==> src/rtl/compressor_pkg.sv <==
// Shared types and helpers for the carry-save reduction tree.
// Holds the majority function used by every compressor cell.
package compressor_pkg;

  localparam int DEFAULT_WIDTH = 16;
  localparam int MAX_WIDTH     = 64;

  // Result of one compressor row, sized for the widest legal row so tree
  // stages of different widths can pass it around without re-declaring it.
  typedef struct packed {
    logic [MAX_WIDTH-1:0] sum;
    logic [MAX_WIDTH-1:0] carry;
    logic                 cout;
  } cs_result_t;

  function automatic logic maj3(input logic a, input logic b, input logic c);
    return (a & b) | (a & c) | (b & c);
  endfunction

endpackage

==> src/rtl/compressor_4_2_cell.sv <==
// One-bit 4:2 compressor cell, purely combinational.
// co depends only on x1..x3, so chaining co into the next ci never ripples.
module compressor_4_2_cell
  import compressor_pkg::*;
(
  input  logic x1,
  input  logic x2,
  input  logic x3,
  input  logic x4,
  input  logic ci,
  output logic s,
  output logic c,
  output logic co
);

  logic w_t;

  assign w_t = x1 ^ x2 ^ x3;
  assign co  = maj3(x1, x2, x3);
  assign s   = w_t ^ x4 ^ ci;
  assign c   = maj3(w_t, x4, ci);

endmodule

==> src/rtl/compressor_4_2.sv <==
// Registered row of WIDTH 4:2 compressors; 1-cycle latency, no backpressure, holds on in_valid=0.
// Define COMPRESSOR_4_2_ASSERT_EN to compile in the row-invariant simulation checks.
module compressor_4_2
  import compressor_pkg::*;
#(
  parameter int WIDTH = DEFAULT_WIDTH
) (
  input  logic             clk,
  input  logic             rst_n,
  input  logic             in_valid,
  input  logic [WIDTH-1:0] x1,
  input  logic [WIDTH-1:0] x2,
  input  logic [WIDTH-1:0] x3,
  input  logic [WIDTH-1:0] x4,
  input  logic             cin,
  output logic             out_valid,
  output logic [WIDTH-1:0] sum,
  output logic [WIDTH-1:0] carry,
  output logic             cout
);

  logic [WIDTH:0]   w_chain;
  logic [WIDTH-1:0] w_sum;
  logic [WIDTH-1:0] w_carry;

  logic             r_out_valid;
  logic [WIDTH-1:0] r_sum;
  logic [WIDTH-1:0] r_carry;
  logic             r_cout;

  assign w_chain[0] = cin;

  for (genvar i = 0; i < WIDTH; i++) begin : g_cell
    compressor_4_2_cell u_cell (
      .x1 (x1[i]),
      .x2 (x2[i]),
      .x3 (x3[i]),
      .x4 (x4[i]),
      .ci (w_chain[i]),
      .s  (w_sum[i]),
      .c  (w_carry[i]),
      .co (w_chain[i+1])
    );
  end

  always_ff @(posedge clk or negedge rst_n) begin
    if (!rst_n) begin
      r_out_valid <= 1'b0;
      r_sum       <= '0;
      r_carry     <= '0;
      r_cout      <= 1'b0;
    end else begin
      r_out_valid <= in_valid;
      if (in_valid) begin
        r_sum   <= w_sum;
        r_carry <= w_carry;
        r_cout  <= w_chain[WIDTH];
      end
    end
  end

  assign out_valid = r_out_valid;
  assign sum       = r_sum;
  assign carry     = r_carry;
  assign cout      = r_cout;

`ifdef COMPRESSOR_4_2_ASSERT_EN
  // Three extra bits cover 4*(2^WIDTH-1)+1 on both sides of the invariant.
  localparam int SW = WIDTH + 3;

  logic [WIDTH-1:0] r_x1_q;
  logic [WIDTH-1:0] r_x2_q;
  logic [WIDTH-1:0] r_x3_q;
  logic [WIDTH-1:0] r_x4_q;
  logic             r_cin_q;
  logic [SW-1:0]    w_lhs;
  logic [SW-1:0]    w_rhs;

  always_ff @(posedge clk or negedge rst_n) begin
    if (!rst_n) begin
      r_x1_q  <= '0;
      r_x2_q  <= '0;
      r_x3_q  <= '0;
      r_x4_q  <= '0;
      r_cin_q <= 1'b0;
    end else if (in_valid) begin
      r_x1_q  <= x1;
      r_x2_q  <= x2;
      r_x3_q  <= x3;
      r_x4_q  <= x4;
      r_cin_q <= cin;
    end
  end

  assign w_lhs = SW'(r_x1_q) + SW'(r_x2_q) + SW'(r_x3_q) + SW'(r_x4_q) + SW'(r_cin_q);
  assign w_rhs = SW'(r_sum) + (SW'(r_carry) << 1) + (SW'(r_cout) << WIDTH);

  a_row_invariant : assert property (@(posedge clk) disable iff (!rst_n)
    r_out_valid |-> (w_lhs == w_rhs))
    else $error("compressor_4_2 row invariant violated: lhs=%0d rhs=%0d", w_lhs, w_rhs);

  a_valid_known : assert property (@(posedge clk) disable iff (!rst_n)
    !$isunknown(r_out_valid))
    else $error("compressor_4_2 out_valid is unknown");
`else
  // Synthesis build: no shadow operands and no checkers.
`endif

endmodule

==> config.mk <==
export PLATFORM = asap7
export DESIGN_NAME = compressor_4_2
export DESIGN_NICKNAME = d
export VERILOG_FILES = /design/src/rtl/compressor_pkg.sv /design/src/rtl/compressor_4_2_cell.sv /design/src/rtl/compressor_4_2.sv
export SDC_FILE = /design/constraint.sdc
export NUM_CORES = 1
export LEC_CHECK = 0
export BUFFER_PORTS_ARGS = -buffer_cell BUFx2_ASAP7_75t_R
export CORE_MARGIN = 1.5
export CORE_UTILIZATION = 35
export CORNER = BC
export CTS_BUF_LIST = BUFx4_ASAP7_75t_R
export CTS_CLUSTER_DIAMETER = 30
export CTS_CLUSTER_SIZE = 28
export DETAILED_ROUTE_END_ITERATION = 16
export GPL_ROUTABILITY_DRIVEN = 1
export HOLD_SLACK_MARGIN = 6.0
export PLACE_DENSITY = 0.64
export SYNTH_ARGS = -nofsm -noshare
export SYNTH_HDL_FRONTEND = slang
export SYNTH_HIERARCHICAL = 1
export SYNTH_MINIMUM_KEEP_SIZE = 0
export SYNTH_SLANG_ARGS = --single-unit
==> constraint.sdc <==
# times in ps, capacitances in fF
create_clock -name clk -period 206 [get_ports clk]
set_clock_uncertainty 15 [all_clocks]
set_input_delay 41.2 -clock clk [delete_from_list [all_inputs] [get_ports clk]]
set_output_delay 41.2 -clock clk [all_outputs]
set_load 1 [all_outputs]
==> results of run 1 <==
## final cells by class
| type | count | share of cell area |
|---|---|---|
| inverter | 131 | 0.185 |
| multi-input combinational | 98 | 0.271 |
| timing repair buffer | 105 | 0.170 |
| clock buffer | 7 | 0.0155 |
| sequential | 34 | 0.280 |
| tap | 72 | 0.0456 |
| tie | 34 | 0.0323 |
## layer usage
layer,vias to the layer above,GRT usage
M6,0,0
M3,156,0.0860
M7,-,0
M1,884,-
M5,0,0.0235
M4,57,0.0314
M2,1134,0.0922
## through the flow
stage | utilization | total power [mW] | setup slack (ps) | cell area [sq um] | hold WS [ps]
finish | 0.476 | 0.802 | 39.2 | 46.0 | 11.2
global route | 0.476 | 0.839 | 34.1 | 46.0 | 12.2
CTS | 0.476 | 0.813 | 38.4 | 46.0 | 12.9
detailed placement | 0.468 | 0.654 | 13.2 | 45.2 | 36.4
global placement | 0.468 | 0.651 | 14.1 | 45.2 | 34.3
floorplan | - | 0.539 | 33.1 | 36.2 | 9.30
## layout by cell type (no fill, tap or decap)
cell         netlist  routed
BUFx2              2     102
INVx3             96      96
INVx1             35      35
DFFASRHQNx1       34      34
TIEHIx1            1      34
NOR2x1            32      32
FAx1              32      32
AO21x1            22      22
AO21x2            10      10
BUFx4              0       7
BUFx6f             1       2
NAND2x1            1       1
OA21x2             1       1
BUFx3              3       1
## what timing repair did
item                      CTS  global route
gates resized for setup     0             0
hold endpoints to repair    3             0
hold buffers                1             0
## worst reg2reg max path, stage delays in order (launching register included)
cell and delay, ps:
DFFASRHQNx1 46, NOR2x1 10, AO21x2 13
## logic make-up (layout without fill, tap and decap cells)
kind of cell / Yosys count / in the layout / synth area share
AOI/OAI and AO/OA: 33 / 33 / 0.0877
buffers and inverters: 138 / 243 / 0.269
DFF: 34 / 34 / 0.371
and+or+nand+nor: 33 / 33 / 0.0831
other: 1 / 34 / 0.00126
adders and majority gates: 32 / 32 / 0.188
## registers in the layout, summed over array words and instances (netlist names)
name	cells
carry	16
sum	16
cout	1
out_valid	1
## power by group
group          internal, mW  switching (mW)  total, mW
registers             0.270          0.0340      0.304
logic                 0.171           0.169      0.340
clock network        0.0809          0.0771      0.158
total                 0.522           0.280      0.802
## worst max path at each step
stage	endpoint
detailed placement	sum[13]$_DFFE_PN0P_
global route	sum[4]
global placement	sum[14]$_DFFE_PN0P_
CTS	sum[9]
floorplan	carry[14]$_DFFE_PN0P_
finish	carry[11]
==> out/results.md, run 1 <==
## Synthesis
- post-synthesis cell area: 34.7 sq um
- flop and latch count out of synthesis: 34
- area leader, netlist: DFFASRHQNx1
- Post-Syn Instances: 271
- Async SR Flop Fraction: 1.00
- count of synthesis-stage warnings from yosys: 48
- Post-synth top cells: INVx3 (96), INVx1 (35), DFFASRHQNx1 (34)
- main area contributors after synthesis: DFFASRHQNx1 (37%), INVx3 (20%), FAx1 (19%)
- Synth cell types: 14
- sequential element share of the synthesized area: 0.371
- area share of the largest cell type after synthesis: 0.371
- average cell area after synthesis: 0.128 sq um
- dominant register cell in the synthesized netlist: DFFASRHQNx1
- most repeated cell in the gate-level netlist after synthesis: INVx3

## Global route
- wire length of the first global-routing pass: 1030 microns
- vias in the first global route: 2388
- pin count of the biggest net entering global routing: 35
- total routing resource utilization after global routing: 0.0469
- gr ovfl total: 0

## Worst setup path
- r2r worst-path depth: 2
- CP max stage cell: DFFASRHQNx1
- cell chain of the critical path: INVx1, BUFx2
- WS Path Type: flop to output pin
- kind of cell adding the most delay to the critical path: flip-flops
- Crit Reg-Reg Startpoint: sum[13]$_DFFE_PN0P_
- Buffers & Inverters on Critical Path: 2
- Worst setup startpoint: carry[11]$_DFFE_PN0P_
- crit path capture type: output pin
- setup slack, reg-to-reg: 110 ps
- Crit path arrival time: 111 ps
- largest fanout of any net on the critical path: 2
- kind of launch point of the worst setup path: flop
- Crit path largest cell delay: 46 ps
- data required time of the critical path: 150 ps
- FF-to-FF End: sum[13]$_DFFE_PN0P_
- WP depth: 2

## Timing
- transition time at the pin with the least slew margin: 116 ps
- pins over their slew limit: 0
- post-layout min period: 167 ps
- Post-Route Setup TNS: 0 ps
- final setup vio count: 0
- unrepaired setup endpoints after global routing: false
- final worst path period share: 0.809
- Final Hold Vio Count: 0
- maximum operating frequency: 6.00 GHz
- relative max-transition margin: 0.638

## Finish
- count of fill cells added during filler insertion: 526
- Layout Cells excl Fill: 481
- Synth-to-Final Area Change: 32.4%
- Storage cell area: 12.9 sq um
- antenna diode instance count: 0
- share of layout cells above drive strength 1: 0.535
- multi-input gate area in the final layout: 12.5 sq um
- fin nets: 509

## Clock tree
- H-tree lvl count: 2
- clock net sink count: 34
- CTS clk-pin slew, worst paths: 15 ps
- Post-CTS Setup Inserts: 0
- largest buffer count on any clock path: 2
- Root Driver: BUFx4
- number of buffers added by the clock tree synthesis step: 5
- TritonCTS clock tree: built
- clock latency of the later-clocked register in the worst-skew pair: 40 ps

## Floorplanning
- die span in x: 13.0 microns
- I/O pin total: 102
- height of the die: 13.0 microns
- starting utilization of the core area: 0.360
- Core Box Area: 96.6 sq um
- Std-Cell Rows: 36
- floorplan die area: 168 sq um

## Power and ir drop
- power per cell area: 17400 mW/mm^2
- static leakage: 22.3 nW
- Max IR drop VDD: 4.25 mV

## Routing
- number of iterations in the first detailed-routing pass: 3
- M3 layer wire length in the routed design: 265 microns
- Final ANT Viol Nets: 0
- Final Routed Wirelength: 614 microns
- length of routed M4 wiring: 86 microns
- average vias per placed instance: 4.64
- M2 layer wirelength in the final routing: 207 microns
- total number of vias: 2231
- detailed router's first-iteration violation count: 53
- remaining routing DRC violations: 0
- WL/cell: 1.28 microns
- top sig layer: M5

## Min path
- Hold/Removal Path Class: primary input to asynchronous set/reset pin

## Outcome
- run status: finished clean

## Place
- number of port buffers: 101
- DP Cell Count: 473
- Placer Congestion: 0.508
- half-perimeter wire length of the detailed placement result: 546 microns

## Job
- maxcap violations: 0

Note: power is estimated with default switching activity, not from simulation.
==> run 2: changes to the inputs <==
Settings changed: PLACE_DENSITY 0.64 to 0.66.
Clock period 206 ps to 147 ps, I/O delays scaled along.
==> out/results.md, run 2 (synthesized netlist as in run 1, its figures left out) <==
## Power and ir drop
- switching part of the total power: 0.339, -0.0106
- share of total power in the clock network: 0.172, -0.025
- share of power burned in combinational logic: 0.504, +0.080
- Seq pwr share: 0.324, -0.055
- static leakage: 28.5 nW, +28%
- Max IR drop VDD: 7.27 mV, +71%
- power per cell area: 24300 mW/mm^2, +39%
- internal power summed over all cells: 0.851 mW, +63%
- switching pwr: 0.436 mW, +56%

## Clock tree
- H-tree lvl count: 2, unchanged
- number of buffers added by the clock tree synthesis step: 5, unchanged
- largest buffer count on any clock path: 2, unchanged
- clock net sink count: 34, unchanged
- TritonCTS clock tree: built
- clock latency of the later-clocked register in the worst-skew pair: 39 ps, about the same
- CTS clk-pin slew, worst paths: 15 ps, about the same
- Root Driver: BUFx4

## Worst setup path
- data required time of the critical path: 103 ps, -47 ps
- largest fanout of any net on the critical path: 2, unchanged
- crit path capture type: output pin
- Crit Reg-Reg Startpoint: carry[3]$_DFFE_PN0P_
- WS Path Type: flop to output pin
- kind of launch point of the worst setup path: flop
- Crit path arrival time: 109 ps, -2 ps
- setup slack, reg-to-reg: 26 ps, -84 ps
- r2r worst-path depth: 4, +2
- FF-to-FF End: carry[3]$_DFFE_PN0P_

## Floorplanning
- height of the die: 13.0 microns, unchanged
- Std-Cell Rows: 36, unchanged
- starting utilization of the core area: 0.360, unchanged
- I/O pin total: 102, unchanged
- floorplan die area: 168 sq um, unchanged
- die span in x: 13.0 microns, unchanged
- Core Box Area: 96.6 sq um, unchanged

## Routing
- Final Routed Wirelength: 668 microns, +8.8%
- Final ANT Viol Nets: 0, unchanged
- total number of vias: 2479, +11%
- remaining routing DRC violations: 0, unchanged
- average vias per placed instance: 4.61, -0.66%
- number of iterations in the first detailed-routing pass: 3, unchanged
- WL/cell: 1.24 microns, -2.7%
- detailed router's first-iteration violation count: 53, unchanged

## Timing
- pins over their slew limit: 0, unchanged
- Final Hold Vio Count: 0, unchanged
- final worst path period share: 1.04
- maximum operating frequency: 6.52 GHz
- final setup vio count: 33, +33
- relative max-transition margin: 0.705, +0.0666
- post-layout min period: 153 ps
- transition time at the pin with the least slew margin: 94.4 ps, -21.3 ps
- final-layout worst hold slack: 11.3 ps, +0.0385 ps
- post-layout worst setup margin: -6.44 ps, -45.7 ps
- unrepaired setup endpoints after global routing: true

## Outcome
- run status: complete, but fails checks
- violated checks: negative setup slack

## Global route
- wire length of the first global-routing pass: 1160 microns, +13%
- pin count of the biggest net entering global routing: 30, -14%
- vias in the first global route: 2691, +13%
- gr ovfl total: 0, unchanged
- global route hottest layer: M3
- M2 track demand over resource in global routing: 0.104, +0.0118
- M3 Usage GRT: 0.107, +0.0211
- global routing usage on M4: 0.0245, -0.00691
- total routing resource utilization after global routing: 0.0526, +0.00576

## Finish
- Layout Cells excl Fill: 538, +12%
- Synth-to-Final Area Change: 52.5%
- leading cell type in the layout, fill and taps excluded: BUFx2
- fin nets: 566, +11%
- antenna diode instance count: 0, unchanged
- commonest cells after routing, fill and taps aside: BUFx2 (90), BUFx3 (69), INVx3 (51)
- share of layout cells above drive strength 1: 0.592, +0.0568
- Finished Cell Area: 53.0 sq um, +15%
- count of fill cells added during filler insertion: 534, +1.5%

## Place
- Placer Congestion: 0.496, -2.3%
- half-perimeter wire length of the detailed placement result: 553 microns, +1.3%
- DP Cell Count: 476, +0.63%
- cell area reported after detailed placement: 47.3 sq um, +4.6%
- number of port buffers: 101, unchanged

## Min path
- Hold/Removal Path Class: primary input to asynchronous set/reset pin

## Job
- maxcap violations: 0, unchanged

[run 2: timing repair]
action / 4_1_cts / 5_1_grt
gates cloned: 0 / 0
setup buffers: 29 / 3
hold buffers: 23 / 0
endpoints found under the hold margin: 67 / 0
endpoints found under the setup margin: 33 / 34
resized for setup: 33 / 1
[run 2: how the worst max path moves through the flow]
| stage | startpoint | to | slack, ps | cells past startpoint |
|---|---|---|---|---|
| after CTS | carry[8]$_DFFE_PN0P_ | carry[8] | -8 | 2 |
| after global routing | carry[8]$_DFFE_PN0P_ | carry[8] | -12 | 2 |
| final | carry[8]$_DFFE_PN0P_ | carry[8] | -6 | 2 |
| after global placement | x2[14] | carry[14]$_DFFE_PN0P_ | -37 | 8 |
| after detailed placement | x2[14] | sum[14]$_DFFE_PN0P_ | -39 | 6 |
| after floorplan | x2[14] | carry[14]$_DFFE_PN0P_ | -13 | 7 |
[run 2: worst max-delay path: stages (launching register included)]
cell and delay, ps:
DFFASRHQNx1 46, INVx1 9, BUFx3 13
[run 2: through the flow]
step	total power [mW]	setup slack, ps	TNS, ps	util
2_1_floorplan	0.765	-13.1	-136	-
5_1_grt	1.34	-11.5	-266	0.548
6_report	1.29	-6.44	-107	0.548
3_3_place_gp	0.942	-37.1	-879	0.490
4_1_cts	1.29	-8.00	-150	0.546
3_5_place_dp	0.946	-39.4	-894	0.490
[run 2: layout make-up]
| cell class | count | area [sq um] | share of cell area |
|---|---|---|---|
| clock buffers | 7 | 0.714 | 0.0135 |
| inverters | 131 | 10.3 | 0.194 |
| well taps | 72 | 2.10 | 0.0396 |
| tie cells | 34 | 1.49 | 0.0281 |
| flip-flops and latches | 34 | 12.9 | 0.243 |
| multi-input cells | 98 | 12.5 | 0.235 |
| repair buffers | 162 | 13.0 | 0.246 |
[run 2: layer usage]
| metal | vias to the layer above | routed length (microns) |
|---|---|---|
| M1 | 997 | - |
| M2 | 1297 | 228 |
| M3 | 125 | 321 |
| M4 | 60 | 63 |
| M5 | 0 | 53 |
| M6 | 0 | 0 |
| M7 | - | 0 |
[run 2: power groups by stage]
stage	Combinational (mW)	Clock (mW)	Sequential, mW
detailed placement	0.511	0	0.434
global route	0.685	0.237	0.421
finish	0.648	0.221	0.417
global placement	0.507	0	0.434
floorplan	0.336	0	0.429
CTS	0.649	0.225	0.418
==> run 3: changes to the inputs <==
==> constraint.sdc (replaced) <==
# times in ps, capacitances in fF
create_clock -name clk -period 147 [get_ports clk]
set_clock_uncertainty 15 [all_clocks]
set_input_delay 22.05 -clock clk [delete_from_list [all_inputs] [get_ports clk]]
set_output_delay 22.05 -clock clk [all_outputs]
set_load 1 [all_outputs]
==> out/results.md, run 3 (synthesized netlist as in run 1, its figures left out) <==
## Floorplanning
- die span in x: 13.0 microns, unchanged
- starting utilization of the core area: 0.360, unchanged
- Std-Cell Rows: 36, unchanged
- height of the die: 13.0 microns, unchanged
- Core Box Area: 96.6 sq um, unchanged
- floorplan die area: 168 sq um, unchanged
- I/O pin total: 102, unchanged

## Timing
- post-layout worst setup margin: -0.686 ps, +5.75 ps
- transition time at the pin with the least slew margin: 118 ps, +23.6 ps
- final worst path period share: 1.00, -0.0391
- unrepaired setup endpoints after global routing: true
- Post-Route Setup TNS: -0.686 ps, +106 ps
- pins over their slew limit: 0, unchanged
- final-layout worst hold slack: 3.44 ps, -7.82 ps
- final setup vio count: 1, -97%
- maximum operating frequency: 6.77 GHz, +3.9%
- Final Hold Vio Count: 0, unchanged
- relative max-transition margin: 0.631, -0.0739
- post-layout min period: 148 ps, -5.75 ps

## Job
- maxcap violations: 0, unchanged

## Routing
- number of iterations in the first detailed-routing pass: 2, -1
- detailed router's first-iteration violation count: 46, -13%
- average vias per placed instance: 4.62, +0.33%
- total number of vias: 2501, +0.89%
- WL/cell: 1.28 microns, +2.9%
- Final ANT Viol Nets: 0, unchanged
- remaining routing DRC violations: 0, unchanged
- Final Routed Wirelength: 691 microns, +3.4%

## Power and ir drop
- internal power summed over all cells: 0.857 mW, +0.69%
- Max IR drop VDD: 7.76 mV, +6.7%
- total power draw: 1.30 mW, +1.1%
- share of total power in the clock network: 0.178, +0.006
- power per cell area: 23700 mW/mm^2, -2.7%
- static leakage: 28.5 nW, -0.22%
- share of power burned in combinational logic: 0.501, -0.003
- switching part of the total power: 0.342, +0.00300
- Seq pwr share: 0.321, -0.003
- switching pwr: 0.445 mW, +2.0%

## Clock tree
- CTS clk-pin slew, worst paths: 16 ps, about the same
- Root Driver: BUFx4
- TritonCTS clock tree: built
- clock latency of the later-clocked register in the worst-skew pair: 41 ps, about the same
- largest buffer count on any clock path: 2, unchanged
- H-tree lvl count: 2, unchanged
- number of buffers added by the clock tree synthesis step: 5, unchanged
- clock net sink count: 34, unchanged

## Min path
- Hold/Removal Path Class: primary input to asynchronous set/reset pin

## Worst setup path
- Worst setup startpoint: sum[8]$_DFFE_PN0P_
- cell chain of the critical path: INVx1, BUFx3
- WS Path Type: flop to output pin
- data required time of the critical path: 110 ps, +7 ps
- kind of launch point of the worst setup path: flop
- Crit path largest cell delay: 47 ps, about the same
- largest fanout of any net on the critical path: 2, unchanged
- crit path capture type: output pin
- kind of cell adding the most delay to the critical path: flip-flops
- Crit Reg-Reg Startpoint: sum[15]$_DFFE_PN0P_
- Crit path arrival time: 111 ps, +2 ps
- CP max stage cell: DFFASRHQNx1
- Buffers & Inverters on Critical Path: 2, unchanged

## Finish
- commonest cells after routing, fill and taps aside: BUFx2 (93), BUFx3 (69), INVx3 (52)
- count of fill cells added during filler insertion: 559, +4.7%
- fin nets: 568, +0.35%
- Finished Cell Area: 55.0 sq um, +3.9%
- Layout Cells excl Fill: 541, +0.56%
- Synth-to-Final Area Change: 58.4%
- leading cell type in the layout, fill and taps excluded: BUFx2
- share of layout cells above drive strength 1: 0.595, +0.00261
- antenna diode instance count: 0, unchanged
- end-of-flow core utilization: 0.570, +0.0214

## Place
- Placer Congestion: 0.499, +0.46%
- Place WS: -32.0 ps, +7.33 ps
- half-perimeter wire length of the detailed placement result: 580 microns, +5.0%
- number of port buffers: 101, unchanged
- cell area reported after detailed placement: 49.1 sq um, +3.9%
- DP Cell Count: 476, unchanged

## Global route
- gr ovfl total: 0, unchanged
- wire length of the first global-routing pass: 1180 microns, +1.8%
- total routing resource utilization after global routing: 0.0533, +0.000662
- vias in the first global route: 2710, +0.71%
- pin count of the biggest net entering global routing: 35, +17%

## Outcome
- violated checks: negative setup slack
- run status: complete, but fails checks

[run 3: worst paths after layout]
path                       slack, ps               endpoint  cells after the start
setup / recovery                -0.7                 sum[8]                      2
max in group asynchronous         85  carry[12]$_DFFE_PN0P_                      3
hold / removal                     3     sum[0]$_DFFE_PN0P_                      3
min in group clk                   6     sum[1]$_DFFE_PN0P_                      5
setup reg to reg                  27    sum[15]$_DFFE_PN0P_                      4
hold reg to reg                   38     sum[2]$_DFFE_PN0P_                      2
[run 3: tightest hold or removal path: stages]
cell   delay [ps]
BUFx2          10
BUFx2          11
BUFx2          42
[run 3: per-layer routing]
metal / share of wire / track usage / routed length, microns
M7: 0 / 0 / 0
M2: 0.32 / 0.102 / 223
M4: 0.11 / 0.0312 / 73
M5: 0.078 / 0.0203 / 54
M6: 0 / 0 / 0
M3: 0.49 / 0.108 / 340
[run 3: power by group through the flow]
stage	Combinational, mW	Sequential, mW	Clock [mW]
after floorplan	0.336	0.429	0
after global routing	0.689	0.422	0.248
final	0.653	0.418	0.231
after CTS	0.598	0.421	0.237
after global placement	0.508	0.434	0
after detailed placement	0.511	0.434	0
[run 3: timing repair]
action	in CTS	in global routing
setup buffers	18	14
resized for setup	5	28
endpoints found under the hold margin	68	1
cloned	0	0
endpoints found under the setup margin	23	34
hold buffers	25	1
pin swaps	0	2
[run 3: final cells by class]
class | count | area (sq um) | share of cell area
clock buffer | 7 | 0.714 | 0.0130
tap | 72 | 2.10 | 0.0381
timing repair buffer | 164 | 13.1 | 0.238
tie | 34 | 1.49 | 0.0270
multi-input combinational | 98 | 12.5 | 0.226
clock inverter | 1 | 0.0729 | 0.00132
sequential | 34 | 12.9 | 0.234
inverter | 131 | 12.2 | 0.222
